$ cat src/rtl/seq_shift_add_mult_pkg.sv
// Shared definitions for the iterative shift-add multiplier.
//   state_t   : FSM state encoding (IDLE / RUN / DONE)
//   WIDTH_MIN/WIDTH_MAX, width_ok() : legal operand-width range and its check
package seq_shift_add_mult_pkg;

  typedef enum logic [1:0] {
    ST_IDLE = 2'd0,
    ST_RUN  = 2'd1,
    ST_DONE = 2'd2
  } state_t;

  localparam int WIDTH_MIN = 2;
  localparam int WIDTH_MAX = 32;

  function automatic bit width_ok(input int w);
    return (w >= WIDTH_MIN) && (w <= WIDTH_MAX);
  endfunction

endpackage

$ cat src/rtl/seq_shift_add_mult_rca_adder.sv
// Ripple-carry adder built from a chain of full_adder cells.
//   full_adder : a_i, b_i, c_i -> s_o (sum), c_o (carry)
//   rca_adder  : a_i[WIDTH], b_i[WIDTH] -> sum_o[WIDTH], cout_o (carry out of the MSB)
module full_adder (
  input  logic a_i,
  input  logic b_i,
  input  logic c_i,
  output logic s_o,
  output logic c_o
);
  assign s_o = a_i ^ b_i ^ c_i;
  assign c_o = (a_i & b_i) | (c_i & (a_i ^ b_i));
endmodule

module rca_adder #(
  parameter int WIDTH = 8
) (
  input  logic [WIDTH-1:0] a_i,
  input  logic [WIDTH-1:0] b_i,
  output logic [WIDTH-1:0] sum_o,
  output logic             cout_o
);
  logic [WIDTH:0] carry;

  assign carry[0] = 1'b0;
  assign cout_o   = carry[WIDTH];

  for (genvar gi = 0; gi < WIDTH; gi++) begin : g_bit
    full_adder u_fa (
      .a_i (a_i[gi]),
      .b_i (b_i[gi]),
      .c_i (carry[gi]),
      .s_o (sum_o[gi]),
      .c_o (carry[gi+1])
    );
  end
endmodule

$ cat src/rtl/seq_shift_add_mult.sv
// Iterative radix-2 shift-add multiplier, WIDTH x WIDTH -> 2*WIDTH, one partial
// product per clock. Operands are accepted in IDLE, WIDTH steps run in RUN, and
// the product is presented in DONE until the consumer takes it.
// Ports:
//   clk, rst            : clock (rising edge), synchronous active-high reset
//   in_valid/in_ready   : operand handshake (in_ready high only in IDLE)
//   in_m, in_q          : multiplicand, multiplier
//   in_sgn              : two's-complement mode (only with MULT_SIGNED_EN)
//   out_valid/out_ready : product handshake
//   out_p               : product; holds the last result until reset
//   busy                : high while stepping (RUN)
// Build option: define MULT_SIGNED_EN to add the in_sgn port and sign handling.
module seq_shift_add_mult
  import seq_shift_add_mult_pkg::*;
#(
  parameter int WIDTH = 8
) (
  input  logic               clk,
  input  logic               rst,
  input  logic               in_valid,
  output logic               in_ready,
  input  logic [WIDTH-1:0]   in_m,
  input  logic [WIDTH-1:0]   in_q,
`ifdef MULT_SIGNED_EN
  input  logic               in_sgn,
`endif
  output logic               out_valid,
  input  logic               out_ready,
  output logic [2*WIDTH-1:0] out_p,
  output logic               busy
);
  localparam int CNT_W = $clog2(WIDTH + 1);

  if (!width_ok(WIDTH)) begin : g_width_check
    $error("seq_shift_add_mult: WIDTH must be in 2..32");
  end

  state_t               state_q, state_d;
  logic [WIDTH-1:0]     m_q, m_d;
  logic [WIDTH-1:0]     q_q, q_d;
  // The accumulator's top bit is always zero after the shift, so only the
  // low WIDTH bits are stored; the adder's carry-out supplies S[WIDTH].
  logic [WIDTH-1:0]     a_q, a_d;
  logic [CNT_W-1:0]     count_q, count_d;
  logic [2*WIDTH-1:0]   p_q, p_d;

  logic [WIDTH-1:0]     addend;
  logic [WIDTH-1:0]     sum_lo;
  logic                 sum_co;
  logic [WIDTH:0]       sum_full;
  logic [2*WIDTH-1:0]   prod_raw;

  assign addend   = q_q[0] ? m_q : '0;
  assign sum_full = {sum_co, sum_lo};
  // {A,Q} after the final shift: this is the unsigned product.
  assign prod_raw = {sum_full[WIDTH:1], sum_full[0], q_q[WIDTH-1:1]};

  rca_adder #(.WIDTH(WIDTH)) u_adder (
    .a_i    (a_q),
    .b_i    (addend),
    .sum_o  (sum_lo),
    .cout_o (sum_co)
  );

`ifdef MULT_SIGNED_EN
  logic sign_q, sign_d;
`endif

  always_ff @(posedge clk) begin
    if (rst) begin
      state_q <= ST_IDLE;
      m_q     <= '0;
      q_q     <= '0;
      a_q     <= '0;
      count_q <= '0;
      p_q     <= '0;
`ifdef MULT_SIGNED_EN
      sign_q  <= 1'b0;
`endif
    end else begin
      state_q <= state_d;
      m_q     <= m_d;
      q_q     <= q_d;
      a_q     <= a_d;
      count_q <= count_d;
      p_q     <= p_d;
`ifdef MULT_SIGNED_EN
      sign_q  <= sign_d;
`endif
    end
  end

  always_comb begin
    state_d = state_q;
    m_d     = m_q;
    q_d     = q_q;
    a_d     = a_q;
    count_d = count_q;
    p_d     = p_q;
`ifdef MULT_SIGNED_EN
    sign_d  = sign_q;
`endif
    case (state_q)
      ST_IDLE: begin
        if (in_valid) begin
          state_d = ST_RUN;
          a_d     = '0;
          count_d = '0;
`ifdef MULT_SIGNED_EN
          // Signed operands are stepped as magnitudes; the most negative
          // value maps onto its unsigned bit pattern, which is its magnitude.
          sign_d = in_sgn & (in_m[WIDTH-1] ^ in_q[WIDTH-1]);
          m_d    = (in_sgn && in_m[WIDTH-1]) ? WIDTH'(-in_m) : in_m;
          q_d    = (in_sgn && in_q[WIDTH-1]) ? WIDTH'(-in_q) : in_q;
`else
          m_d = in_m;
          q_d = in_q;
`endif
        end
      end
      ST_RUN: begin
        a_d     = sum_full[WIDTH:1];
        q_d     = {sum_full[0], q_q[WIDTH-1:1]};
        count_d = count_q + CNT_W'(1);
        if (count_q == CNT_W'(WIDTH - 1)) begin
          state_d = ST_DONE;
`ifdef MULT_SIGNED_EN
          p_d = sign_q ? (2*WIDTH)'(-prod_raw) : prod_raw;
`else
          p_d = prod_raw;
`endif
        end
      end
      ST_DONE: begin
        if (out_ready) state_d = ST_IDLE;
      end
      default: state_d = ST_IDLE;
    endcase
  end

  assign in_ready  = (state_q == ST_IDLE);
  assign busy      = (state_q == ST_RUN);
  assign out_valid = (state_q == ST_DONE);
  assign out_p     = p_q;

endmodule

$ cat config.mk
export PLATFORM = asap7
export DESIGN_NAME = seq_shift_add_mult
export DESIGN_NICKNAME = d
export VERILOG_FILES = /design/src/rtl/seq_shift_add_mult_pkg.sv /design/src/rtl/seq_shift_add_mult_rca_adder.sv /design/src/rtl/seq_shift_add_mult.sv
export SDC_FILE = /design/constraint.sdc
export NUM_CORES = 1
export LEC_CHECK = 0
export ABC_AREA = 1
export BUFFER_PORTS_ARGS = -buffer_cell BUFx2_ASAP7_75t_R
export CAP_MARGIN = 0
export CORE_MARGIN = 1.5
export CORE_UTILIZATION = 45
export CORNER = TC
export CTS_CLUSTER_SIZE = 14
export DETAILED_ROUTE_END_ITERATION = 16
export GPL_TIMING_DRIVEN = 0
export PLACE_DENSITY_LB_ADDON = 0.1
export SETUP_SLACK_MARGIN = 50.0
export SYNTH_ARGS = -nofsm -noshare
export SYNTH_HDL_FRONTEND = slang
export SYNTH_HIERARCHICAL = 1
export SYNTH_MINIMUM_KEEP_SIZE = 0
export SYNTH_SLANG_ARGS = --single-unit
export TNS_END_PERCENT = 10
$ cat constraint.sdc
# times in ps, capacitances in fF
create_clock -name clk -period 610 [get_ports clk]
set_input_delay 122 -clock clk [delete_from_list [all_inputs] [get_ports clk]]
set_output_delay 122 -clock clk [all_outputs]
set_load 1 [all_outputs]
# Word-level counts from Yosys, hierarchy flattened
# Cells that the tools add are included.
[classes]
n_reduce_logical = 6
n_eq_ne = 6
n_mul = 0
shifts = 0
n_div = 0
mux = 11
n_bitwise = 37
n_addsub = 1
magnitude_cmp = 0
[ops]
columns = ["op", "count"]
rows = [
  ["8-bit one-hot mux with 2 select lines", 2],
  ["8-bit 2-to-1 mux", 3],
  ["1-bit AND", 15],
  ["1-bit bitwise XOR", 15],
  ["4-bit one-hot mux with 2 select lines", 1],
  ["1-bit bitwise OR", 7],
  ["2-bit 2-to-1 mux", 3],
  ["2-bit one-hot mux with 3 select lines", 1],
  ["2-bit AND reduction", 3],
  ["4-bit by 1-bit adder with 4-bit output (second input constant)", 1],
  ["4-bit by 3-bit equality test with 1-bit output (second input constant)", 1],
  ["4-bit 2-to-1 mux", 1],
  ["2-bit by 1-bit != test with 1-bit output (second input constant)", 2],
  ["3-bit AND reduction", 1],
  ["2-bit by 1-bit equality test with 1-bit output (second input constant)", 1],
  ["2-bit equality test (second input constant)", 1],
  ["2-bit logical NOT", 1],
  ["2-bit != test (second input constant)", 1],
  ["2-bit nonzero test", 1],
]
[word_totals]
mem_bits_rw = 0
in_bits = 20
memories = 0
out_inout_bits = 19
latch_bits = 0
word_cells = 67
register_bits = 46
romBits = 0

# Logic depth before layout (Yosys ltp)
# Gate-level depths: netlist (run 1).
[depth]
word_depth = 17
ltp_mapped = 21
mapped_depth_nobuf = 20

# Hierarchy
# Netlist (run 1), hierarchy kept.
[modules_own_cells]
columns = ["module", "seq_area_each_um2", "cells_per_inst", "area_each_um2", "n_inst"]
rows = [
  ["seq_shift_add_mult", 13.414, 274, 35.284, 1],
  ["full_adder", 0.000, 3, 0.350, 8],
  ["rca_adder", 0.000, 1, 0.044, 1],
]

# Worst setup path after synthesis (run 1)
# Ideal clock, no wire load.
[synth_path]
kind = "register -> register"
start = "reg q_q[0]"
end = "reg p_q[14], in the netlist out_p[14]"
synth_period_minus_slack_ps = 540.5
required_time_ps = 588.5
setup_slack_ps = 69.5
arrival_ps = 519.0
path_stages_with_launch = 22
path_buffers = 1
setup_ps = 21.5
cell_sequence = "DFFHQNx1 BUFx2 NOR2x1 FAx1 INVx3 FAx1 INVx3 FAx1 INVx3 FAx1 INVx3 FAx1 INVx3 FAx1 INVx3 FAx1 INVx3 FAx1 INVx3 NAND2x2 OR2x2 AOI21x1"
[synth_via]
elab_chain_len = 15
elab_cells_between_ends = 28
cone_classes = "1 x mux; 27 x bitwise"
[synth_lines]
columns = ["item", "line", "rtl"]
rows = [
  ["start, declared", "seq_shift_add_mult.sv:40", "logic [WIDTH-1:0] q_q, q_d;"],
  ["start signal, assigned", "seq_shift_add_mult.sv:83", "q_q <= q_d;"],
  ["8-bit 2-to-1 mux", "seq_shift_add_mult.sv:53", "assign addend = q_q[0] ? m_q : '0;"],
  ["named net addend[0]", "seq_shift_add_mult.sv:47", "logic [WIDTH-1:0] addend;"],
  ["1-bit AND", "seq_shift_add_mult_rca_adder.sv:12", "assign c_o = (a_i & b_i) | (c_i & (a_i ^ b_i));"],
  ["named net u_adder.carry[1]", "seq_shift_add_mult_rca_adder.sv:23", "logic [WIDTH:0] carry;"],
  ["1-bit AND", "seq_shift_add_mult_rca_adder.sv:12", ""],
  ["1-bit bitwise OR", "seq_shift_add_mult_rca_adder.sv:12", ""],
  ["named net u_adder.carry[2]", "seq_shift_add_mult_rca_adder.sv:23", ""],
  ["1-bit AND", "seq_shift_add_mult_rca_adder.sv:12", ""],
  ["(+1 left out)", "n/a", ""],
  ["named net u_adder.carry[3]", "seq_shift_add_mult_rca_adder.sv:23", ""],
  ["(+2 left out)", "n/a", ""],
  ["named net u_adder.carry[4]", "seq_shift_add_mult_rca_adder.sv:23", ""],
  ["(+2 left out)", "n/a", ""],
  ["named net u_adder.carry[5]", "seq_shift_add_mult_rca_adder.sv:23", ""],
  ["1-bit AND", "seq_shift_add_mult_rca_adder.sv:12", ""],
  ["1-bit bitwise OR", "seq_shift_add_mult_rca_adder.sv:12", ""],
  ["named net u_adder.carry[6]", "seq_shift_add_mult_rca_adder.sv:23", ""],
  ["1-bit AND", "seq_shift_add_mult_rca_adder.sv:12", ""],
  ["1-bit bitwise OR", "seq_shift_add_mult_rca_adder.sv:12", ""],
  ["named net u_adder.carry[7]", "seq_shift_add_mult_rca_adder.sv:23", ""],
  ["1-bit bitwise XOR", "seq_shift_add_mult_rca_adder.sv:11", "assign s_o = a_i ^ b_i ^ c_i;"],
  ["named net sum_lo[7]", "seq_shift_add_mult.sv:48", "logic [WIDTH-1:0] sum_lo;"],
  ["end signal, assigned", "seq_shift_add_mult.sv:86", "p_q <= p_d;"],
  ["end, declared", "seq_shift_add_mult.sv:45", "logic [2*WIDTH-1:0] p_q, p_d;"],
]
# The timed path passes the listed nets, and every way through them passes these cells.
# A chain may end at the register's enable or synchronous reset.

# Worst setup path in the final report (run 1)
# Ends and elaborated chain as after synthesis.

==> results.md, run 1 <==
- Synth cell types: 24
- Register area share after synthesis: 0.352
- Wire length of the first global-routing pass: 1050 um
- ANT nets after route: 0
- GRT Overall Usage: 0.0541
- Hold Crit Class: reg -> reg
- Via count of the first global-routing pass: 2,240
- DR vias: 2,273
- Crit-path max cell delay: 60 ps
- Final core utilization: 0.529
- Vias/cell: 5.56
- CP required: 650 ps
- R2R depth: 21
- Synth Cell Area: 38.1 um2
- Slowest CP cell: FAx1
- DRT Pass-1 Iters: 2
- Setup TNS: 0 ps
- Fin Hold WS: 61.3 ps
- Outcome: completed
- Critical path cell sequence: BUFx4f -> NOR2x1 -> FAx1 -> INVx3 -> FAx1 -> INVx3 -> FAx1 -> INVx3 -> FAx1 -> INVx3 -> FAx1 -> INVx3 -> FAx1 -> INVx3 -> FAx1 -> INVx3 -> FAx1 -> INVx3 -> NAND2x2 -> OR2x2 -> AOI21x1
- Initial DRC Count: 67
- DP HPWL: 485 um
- Period utilization: 0.895
- RSZ-0062 raised after global routing: yes
- H-tree Lvls: 2
- Fmax: 1.83 GHz
- Max Cap Violations: 0
- Syn. warnings: 41
- # IOs: 39
- CTS Hold Buffers Added: 0
- PortBufs: 37
- Post-Synthesis Cells: 299
- Worst Path Arrival: 586 ps
- Num rows: 33
- Clk sink count: 46
- Worst slew pin tran: 72.6 ps
- Chip height: 12.2 um
- Die Width: 12.2 um
- Syn Area/Cell: 0.128 um2
- Grt total ovfl: 0
- Leak: 39.0 nW
- Crit Path Category: reg -> reg
- Worst skew pair latency: 55 ps
- CTS Root Cell: BUFx2
- Largest net degree at the start of global routing: 13
- Hold Path Depth: 3
- Syn Nets: 327
- Startpoint class of the critical path: flip-flop
- Core Area: 81.8 um2
- Reg clk slew, reported paths: 39 ps
- Cts bufs inserted: 5
- GP Congestion: 0.518
- Max-Slew Margin vs Limit: 0.773
- Worst setup EP type: flip-flop
- Worst Clk Skew: 5.19 ps
- Min Tclk post-route: 546 ps
- CTS tree: built
- Peak supply drop: 1010 uV
- Clk buf depth: 2
- Die area: 149 um2
- Area delta synth->final: 13.6%
- # diodes: 0
- WL final: 617 um
- Max-slew violations: 0
- DR DRC count: 0
- Power Dens Cells: 3800 nW/um2
- Starting Density: 0.466
- Post-DR wirelength/cell: 1.51 um
- Post CTS Setup Buffer Count: 0
- Placed Cells: 402
- Post-synthesis register bit count: 46
- Non-Filler Instances: 409
- Final hold violation count: 0
- # setup viols final: 0
- Worst R2R Setup Slack: 64 ps
- Share of cells above drive strength 1: 0.318
- Nets: 371
- Crit-path max FO: 9
[through the flow]
step                worst slack, ps  cell area [um2]  power, mW
finish                         63.9             43.3      0.165
global route                   44.0             43.3      0.170
CTS                            50.8             43.3      0.166
detailed placement             49.0             42.7      0.130
global placement               50.3             42.7      0.130
floorplan                      69.5             38.1      0.125
[logic make-up after synthesis]
logic type | Yosys count | share of synthesized area
other | 1 | 0.00115
flip-flops | 46 | 0.352
AND/OR/NAND/NOR | 77 | 0.197
AO/OA/AOI/OAI | 91 | 0.269
adder cells (fa/ha/maj) | 8 | 0.0428
buffers and inverters | 76 | 0.138
[placed cells by master, fill, tap and decap left out]
cell type  instances
AO21x1             9
BUFx2             48
OR3x1              1
NOR2x2             6
BUFx3              8
INVx2              1
DFFHQNx1          46
INVx3             18
NAND2x1           32
BUFx4f             1
AND3x1             4
BUFx12f            3
OAI21x1           25
AOI21x1           51
OR2x2              7
AND2x2             2
FAx1               8
OA21x2             6
NOR2x1            18
NAND2x2            6
INVx4              1
BUFx6f             2
INVx1             38
TIELOx1            1
NOR3x1             1
[synth_stat cells]
master    instances  area [um2]
AND2x2            2       0.175
AND3x1            4       0.350
AO21x1            9       0.787
AOI21x1          51        5.95
BUFx12f           3       0.787
BUFx2             5       0.365
BUFx3             8       0.700
BUFx6f            2       0.292
DFFHQNx1         46        13.4
FAx1              8        1.63
INVx1            38        1.66
INVx2             1      0.0583
INVx3            18        1.31
INVx4             1      0.0875
NAND2x1          32        2.80
NAND2x2           6       0.875
NOR2x1           18        1.57
NOR2x2            6       0.875
NOR3x1            1       0.160
OA21x2            6       0.612
OAI21x1          25        2.92
OR2x2             7       0.612
OR3x1             1      0.0875
TIELOx1           1      0.0437
[layer usage]
layer	wire length [um]	vias up	track usage
M3	281	85	0.101
M2	271	1182	0.125
M5	24	0	0.0170
M6	0	0	0
M4	40	20	0.0207
M1	-	986	-
M7	0	-	0
[where the power goes]
part | switching [mW] | internal, mW
registers | 0.00267 | 0.0922
clock network | 0.0269 | 0.0116
logic | 0.0193 | 0.0118
total | 0.0489 | 0.116
[path summary, 6_finish.rpt]
path,endpoint,startpoint
setup / recovery,out_p[14],q_q[0]
hold / removal,out_p[3],out_p[3]
setup reg to reg,out_p[14],q_q[0]
hold reg to reg,out_p[3],out_p[3]
[critical path, delay by kind of cell, from the launching register on]
family	cells	cell delay (ps)
adder cells (fa/ha/maj)	8	273
AO/OA/AOI/OAI	1	11
flip-flops	1	60
AND/OR/NAND/NOR	3	55
buffers and inverters	9	130
[layout make-up]
cell class              instances  area, um2
plain buffers                  18       2.19
clock buffers                   7      0.510
fillers                       474       38.5
inverters                      58       3.12
multi-input cells             176       19.4
flip-flops and latches         46       13.4
well taps                      66       1.92
tie cells                       1     0.0437
repair buffers                 37       2.70
[flip-flops by register name, indices dropped and copies added (netlist names)]
name     flops
q_q          8
out_p       16
count_q      4
m_q          8
state_q      2
a_q          8
[what timing repair did]
action                                  CTS  global route
pin swaps                                 1             2
gates resized for setup                   1             1
endpoints found under the setup margin    1             1
gates cloned                              0             0
Power figures use the tool's default switching activity.
==> run 2, diff against run 1 <==
CORE_MARGIN = 1   (was 1.5)
==> results.md, run 2 (synthesis results as in run 1) <==
- Clk sink count: 46 (unchanged)
- CP required: 653 ps (was 650 ps)
- Post-DR wirelength/cell: 1.46 um (was 1.51 um)
- Crit-path max FO: 7 (was 9)
- Largest net degree at the start of global routing: 15 (was 13)
- DP HPWL: 467 um (was 485 um)
- PortBufs: 37 (unchanged)
- DR vias: 2,325 (was 2,273)
- Power Dens Cells: 4080 nW/um2 (was 3800 nW/um2)
- Nets: 377 (was 371)
- Fmax: 1.84 GHz (was 1.83 GHz)
- CTS Root Cell: BUFx2 (unchanged)
- Leak: 40.6 nW (was 39.0 nW)
- Max-Slew Margin vs Limit: 0.775 (was 0.773)
- Hold Crit Class: reg -> reg (unchanged)
- DRT Pass-1 Iters: 3 (was 2)
- Cts bufs inserted: 5 (unchanged)
- Final worst-path setup slack: 65.1 ps (was 63.9 ps)
- Core Area: 81.3 um2 (was 81.8 um2)
- Worst setup EP type: flip-flop (unchanged)
- Via count of the first global-routing pass: 2,292 (was 2,240)
- Setup TNS: 0 ps (unchanged)
- Peak supply drop: 1390 uV (was 1010 uV)
- Clk buf depth: 2 (unchanged)
- Final-layout fill cell count: 478 (was 474)
- Commonest non-fill, non-tap cells in the layout: AOI21x1, BUFx2, DFFHQNx1, INVx1, NAND2x1 (unchanged)
- Num rows: 33 (unchanged)
- Die area: 126 um2 (was 149 um2)
- Max Cap Violations: 0 (unchanged)
- Worst Clk Skew: 6.09 ps (was 5.19 ps)
- Period utilization: 0.893 (was 0.895)
- Worst skew pair latency: 58 ps (was 55 ps)
- Die Width: 11.2 um (was 12.2 um)
- Vias/cell: 5.59 (was 5.56)
- Worst Path Arrival: 588 ps (was 586 ps)
- # diodes: 0 (unchanged)
- Grt total ovfl: 0 (unchanged)
- Dpl ws: 49.0 ps (about the same)
- Starting Density: 0.469 (was 0.466)
- Grt M3 use: 0.121 (was 0.101)
- Max-slew violations: 0 (unchanged)
- Min Tclk post-route: 545 ps (was 546 ps)
- Commonest non-fill, non-tap cell in the layout: AOI21x1 (unchanged)
- Crit Path Category: reg -> reg (unchanged)
- Final hold violation count: 0 (unchanged)
- Share of cells above drive strength 1: 0.334 (was 0.318)
- Grt M4 use: 0.0247 (was 0.0207)
- Initial DRC Count: 36 (was 67)
- GR peak layer: M2 (unchanged)
- DR DRC count: 0 (unchanged)
- GP Congestion: 0.527 (was 0.518)
- CTS tree: built (unchanged)
- RSZ-0062 raised after global routing: yes (unchanged)
- Max FFs per register: 16 (unchanged)
- Area delta synth->final: 16.1% (was 13.6%)
- # IOs: 39 (unchanged)
- Startpoint class of the critical path: flip-flop (unchanged)
- Grt M2 use: 0.149 (was 0.125)
- Worst slew pin tran: 72.1 ps (was 72.6 ps)
- Wire length of the first global-routing pass: 1020 um (was 1050 um)
- Chip height: 11.2 um (was 12.2 um)
- H-tree Lvls: 2 (unchanged)
- GRT Overall Usage: 0.0634 (was 0.0541)
- Reg clk slew, reported paths: 46 ps (was 39 ps)
- WL final: 608 um (was 617 um)
- ANT nets after route: 0 (unchanged)
- # setup viols final: 0 (unchanged)
- Outcome: completed (unchanged)
run 2: what timing repair did:
item,in CTS,in global routing
pin swaps,1,9
resized for setup,1,3
setup endpoints to repair,1,1
hold endpoints to repair,0,0
cloned,0,0
hold buffers,0,0
setup buffers,0,6
run 2: stage by stage:
| step | area [um2] | total power [mW] | hold WS [ps] | util | instances |
|---|---|---|---|---|---|
| after global placement | 42.7 | 0.130 | 62.7 | 0.526 | 402 |
| after CTS | 43.6 | 0.180 | 62.2 | 0.536 | 410 |
| final | 44.3 | 0.180 | 61.4 | 0.544 | 416 |
| after global routing | 44.3 | 0.186 | 64.8 | 0.544 | 416 |
| after floorplan | 38.1 | 0.125 | 64.9 | - | 299 |
| after detailed placement | 42.7 | 0.130 | 63.2 | 0.526 | 402 |
run 2: power breakdown:
part           switching (mW)  leakage (nW)  internal (mW)  total, mW
clock network          0.0300          1.03         0.0228     0.0528
registers             0.00272          10.2         0.0922     0.0949
logic                  0.0197          29.4         0.0130     0.0327
run 2: cell type report:
type | instances | area, um2 | area share
Buffer | 18 | 2.22 | 0.0501
Clock inverter | 1 | 0.0729 | 0.00165
Sequential cell | 46 | 13.4 | 0.303
Clock buffer | 7 | 0.773 | 0.0175
Tap cell | 66 | 1.92 | 0.0435
Tie cell | 1 | 0.0437 | 0.000988
Timing Repair Buffer | 43 | 3.22 | 0.0728
Inverter | 58 | 3.12 | 0.0705
Multi-Input combinational cell | 176 | 19.5 | 0.440
run 2: routing by layer:
metal,routed length (um),part of all wire
M2,265,0.44
M3,282,0.46
M4,44,0.072
M5,16,0.026
M6,0,0
M7,0,0
run 2: path summary, 6_finish.rpt:
kind                            cells past startpoint        end     start  slack [ps]
worst max-delay path                               21  out_p[14]    q_q[0]          65
worst min-delay path                                3   out_p[5]  out_p[5]          61
worst max register to register                     21  out_p[14]    q_q[0]          65
worst min register to register                      3   out_p[5]  out_p[5]          61
run 2: worst max-delay path: stages, from the launching register on:
cell      delay (ps)
DFFHQNx1          62
BUFx6f            23
NOR2x2            13
FAx1              31
INVx3             13
FAx1              32
INVx3             13
FAx1              31
INVx3             13
FAx1              31
INVx3             13
FAx1              31
INVx3             13
FAx1              31
INVx3             13
FAx1              31
INVx3             12
FAx1              60
INVx3             17
NAND2x2           11
OR2x2             24
AOI21x1           11
==> run 3, diff against run 2 <==
clock period = 480 ps   (was 610 ps; I/O delays follow)
==> results.md, run 3 (synthesis results as in run 1) <==
- Worst skew pair latency: 56 ps (was 58 ps)
- Worst setup EP type: flip-flop (unchanged)
- Post-DP Area: 42.8 um2 (was 42.7 um2)
- H-tree Lvls: 2 (unchanged)
- Largest net degree at the start of global routing: 14 (was 15)
- Wire length of the first global-routing pass: 1060 um (was 1020 um)
- Outcome: finished, violations left (was completed)
- Worst Clk Skew: 5.00 ps (was 6.09 ps)
- DR DRC count: 0 (unchanged)
- Final worst-path setup slack: -55.3 ps (was 65.1 ps)
- Clk buf depth: 2 (unchanged)
- Final hold violation count: 0 (unchanged)
- Period utilization: 1.12 (was 0.893)
- Initial DRC Count: 41 (was 36)
- Fin Hold WS: 53.2 ps (was 61.4 ps)
- PortBufs: 37 (unchanged)
- Crit Path Category: reg -> reg (unchanged)
- # IOs: 39 (unchanged)
- GRT Overall Usage: 0.0662 (was 0.0634)
- Share of cells above drive strength 1: 0.329 (was 0.334)
- Commonest non-fill, non-tap cell in the layout: AOI21x1 (unchanged)
- Commonest non-fill, non-tap cells in the layout: AOI21x1, BUFx2, DFFHQNx1, INVx1, NAND2x1 (unchanged)
- Failing checks: negative setup slack
- GP Congestion: 0.515 (was 0.527)
- Clk sink count: 46 (unchanged)
- Startpoint class of the critical path: flip-flop (unchanged)
- Area delta synth->final: 15.0% (was 16.1%)
- Cts bufs inserted: 5 (unchanged)
- WL final: 609 um (was 608 um)
- Vias/cell: 5.76 (was 5.59)
- CTS Root Cell: BUFx2 (unchanged)
- CTS Hold Buffers Added: 0 (unchanged)
- Chip height: 11.2 um (unchanged)
- DRT Pass-1 Iters: 2 (was 3)
- Starting Density: 0.469 (unchanged)
- Worst Path Arrival: 577 ps (was 588 ps)
- CP required: 521 ps (was 653 ps)
- Post-DR wirelength/cell: 1.48 um (was 1.46 um)
- Die Width: 11.2 um (unchanged)
- Nets: 373 (was 377)
- Via count of the first global-routing pass: 2,392 (was 2,292)
- Peak supply drop: 1650 uV (was 1390 uV)
- # diodes: 0 (unchanged)
- Final Cell Area: 43.8 um2 (was 44.3 um2)
- Power Dens Cells: 5010 nW/um2 (was 4080 nW/um2)
- ANT nets after route: 0 (unchanged)
- DR vias: 2,375 (was 2,325)
- CP delay by family, top: adder cells (unchanged)
- Grt total ovfl: 0 (unchanged)
- DP HPWL: 469 um (was 467 um)
- Reg clk slew, reported paths: 41 ps (was 46 ps)
- Max-Slew Margin vs Limit: 0.785 (was 0.775)
- # setup viols final: 4 (was 0)
- Max FFs per register: 16 (unchanged)
- Max Cap Violations: 0 (unchanged)
- Slowest CP cell: DFFHQNx1 (unchanged)
- Die area: 126 um2 (unchanged)
- Core Area: 81.3 um2 (unchanged)
- Fmax: 1.87 GHz (was 1.84 GHz)
- Worst slew pin tran: 68.9 ps (was 72.1 ps)
- Min Tclk post-route: 535 ps (was 545 ps)
- Leak: 39.8 nW (was 40.6 nW)
- Max-slew violations: 0 (unchanged)
- Crit-path max FO: 2 (was 7)
- CTS tree: built (unchanged)
- Num rows: 33 (unchanged)
- Hold Crit Class: in -> reg (was reg -> reg)
- RSZ-0062 raised after global routing: yes (unchanged)
- Crit-path max cell delay: 62 ps (about the same)
- Critical path cell sequence: BUFx6f -> NOR2x2 -> FAx1 -> INVx3 -> FAx1 -> INVx3 -> FAx1 -> INVx3 -> FAx1 -> INVx3 -> FAx1 -> INVx3 -> FAx1 -> INVx3 -> FAx1 -> INVx3 -> FAx1 -> INVx3 -> NAND2x2 -> OR2x2 -> AOI21x1 (unchanged)
- CP bufs+invs: 9 (unchanged)
## run 3: per-layer routing
metal | part of all wire | wire [um] | global-route usage
M2 | 0.44 | 266 | 0.154
M3 | 0.45 | 277 | 0.123
M4 | 0.072 | 44 | 0.0266
M5 | 0.031 | 19 | 0.0199
M6 | 0 | 0 | 0
M7 | 0 | 0 | 0
## run 3: area by class of cell
cell class | instances | area, um2
Tap cell | 66 | 1.92
Clock buffer | 8 | 0.714
Timing Repair Buffer | 39 | 2.87
Inverter | 58 | 3.12
Multi-Input combinational cell | 176 | 19.5
Buffer | 18 | 2.22
Fill cell | 458 | 37.5
Tie cell | 1 | 0.0437
Sequential cell | 46 | 13.4
## run 3: repair_timing
| action | CTS | global route |
|---|---|---|
| cloned | 0 | 0 |
| hold endpoints to repair | 0 | 0 |
| resized for setup | 3 | 1 |
| setup buffers | 2 | 0 |
| endpoints found under the setup margin | 8 | 9 |
| pin swaps | 13 | 10 |
## run 3: stage by stage
step | cells | setup WS [ps] | total power [mW] | setup TNS (ps) | util
finish | 412 | -55.3 | 0.220 | -118 | 0.539
global route | 412 | -79.6 | 0.226 | -243 | 0.539
global placement | 402 | -64.5 | 0.165 | -151 | 0.526
floorplan | 299 | -47.8 | 0.159 | -76.1 | -
detailed placement | 402 | -69.2 | 0.166 | -174 | 0.526
CTS | 412 | -70.9 | 0.221 | -205 | 0.538
## run 3: worst reg2reg max path: cells and delay by family (launching register included)
kind                     cells  stage delay (ps)
AO/OA/AOI/OAI                1               11
adder cells (fa/ha/maj)      8              276
buffers and inverters        9              125
flip-flops                   1               62
AND/OR/NAND/NOR              3               47
## run 3: final timing paths
kind	from	cells past startpoint	slack, ps	to
hold reg to reg	out_p[9]	3	61	out_p[9]
setup reg to reg	q_q[0]	21	-55	out_p[14]
hold / removal	rst	2	53	a_q[1]
setup / recovery	q_q[0]	21	-55	out_p[14]
## run 3: power breakdown
| part | switching [mW] | internal, mW |
|---|---|---|
| Combinational | 0.0248 | 0.0155 |
| Clock | 0.0367 | 0.0220 |
| Sequential | 0.00355 | 0.117 |
| Total | 0.0651 | 0.155 |
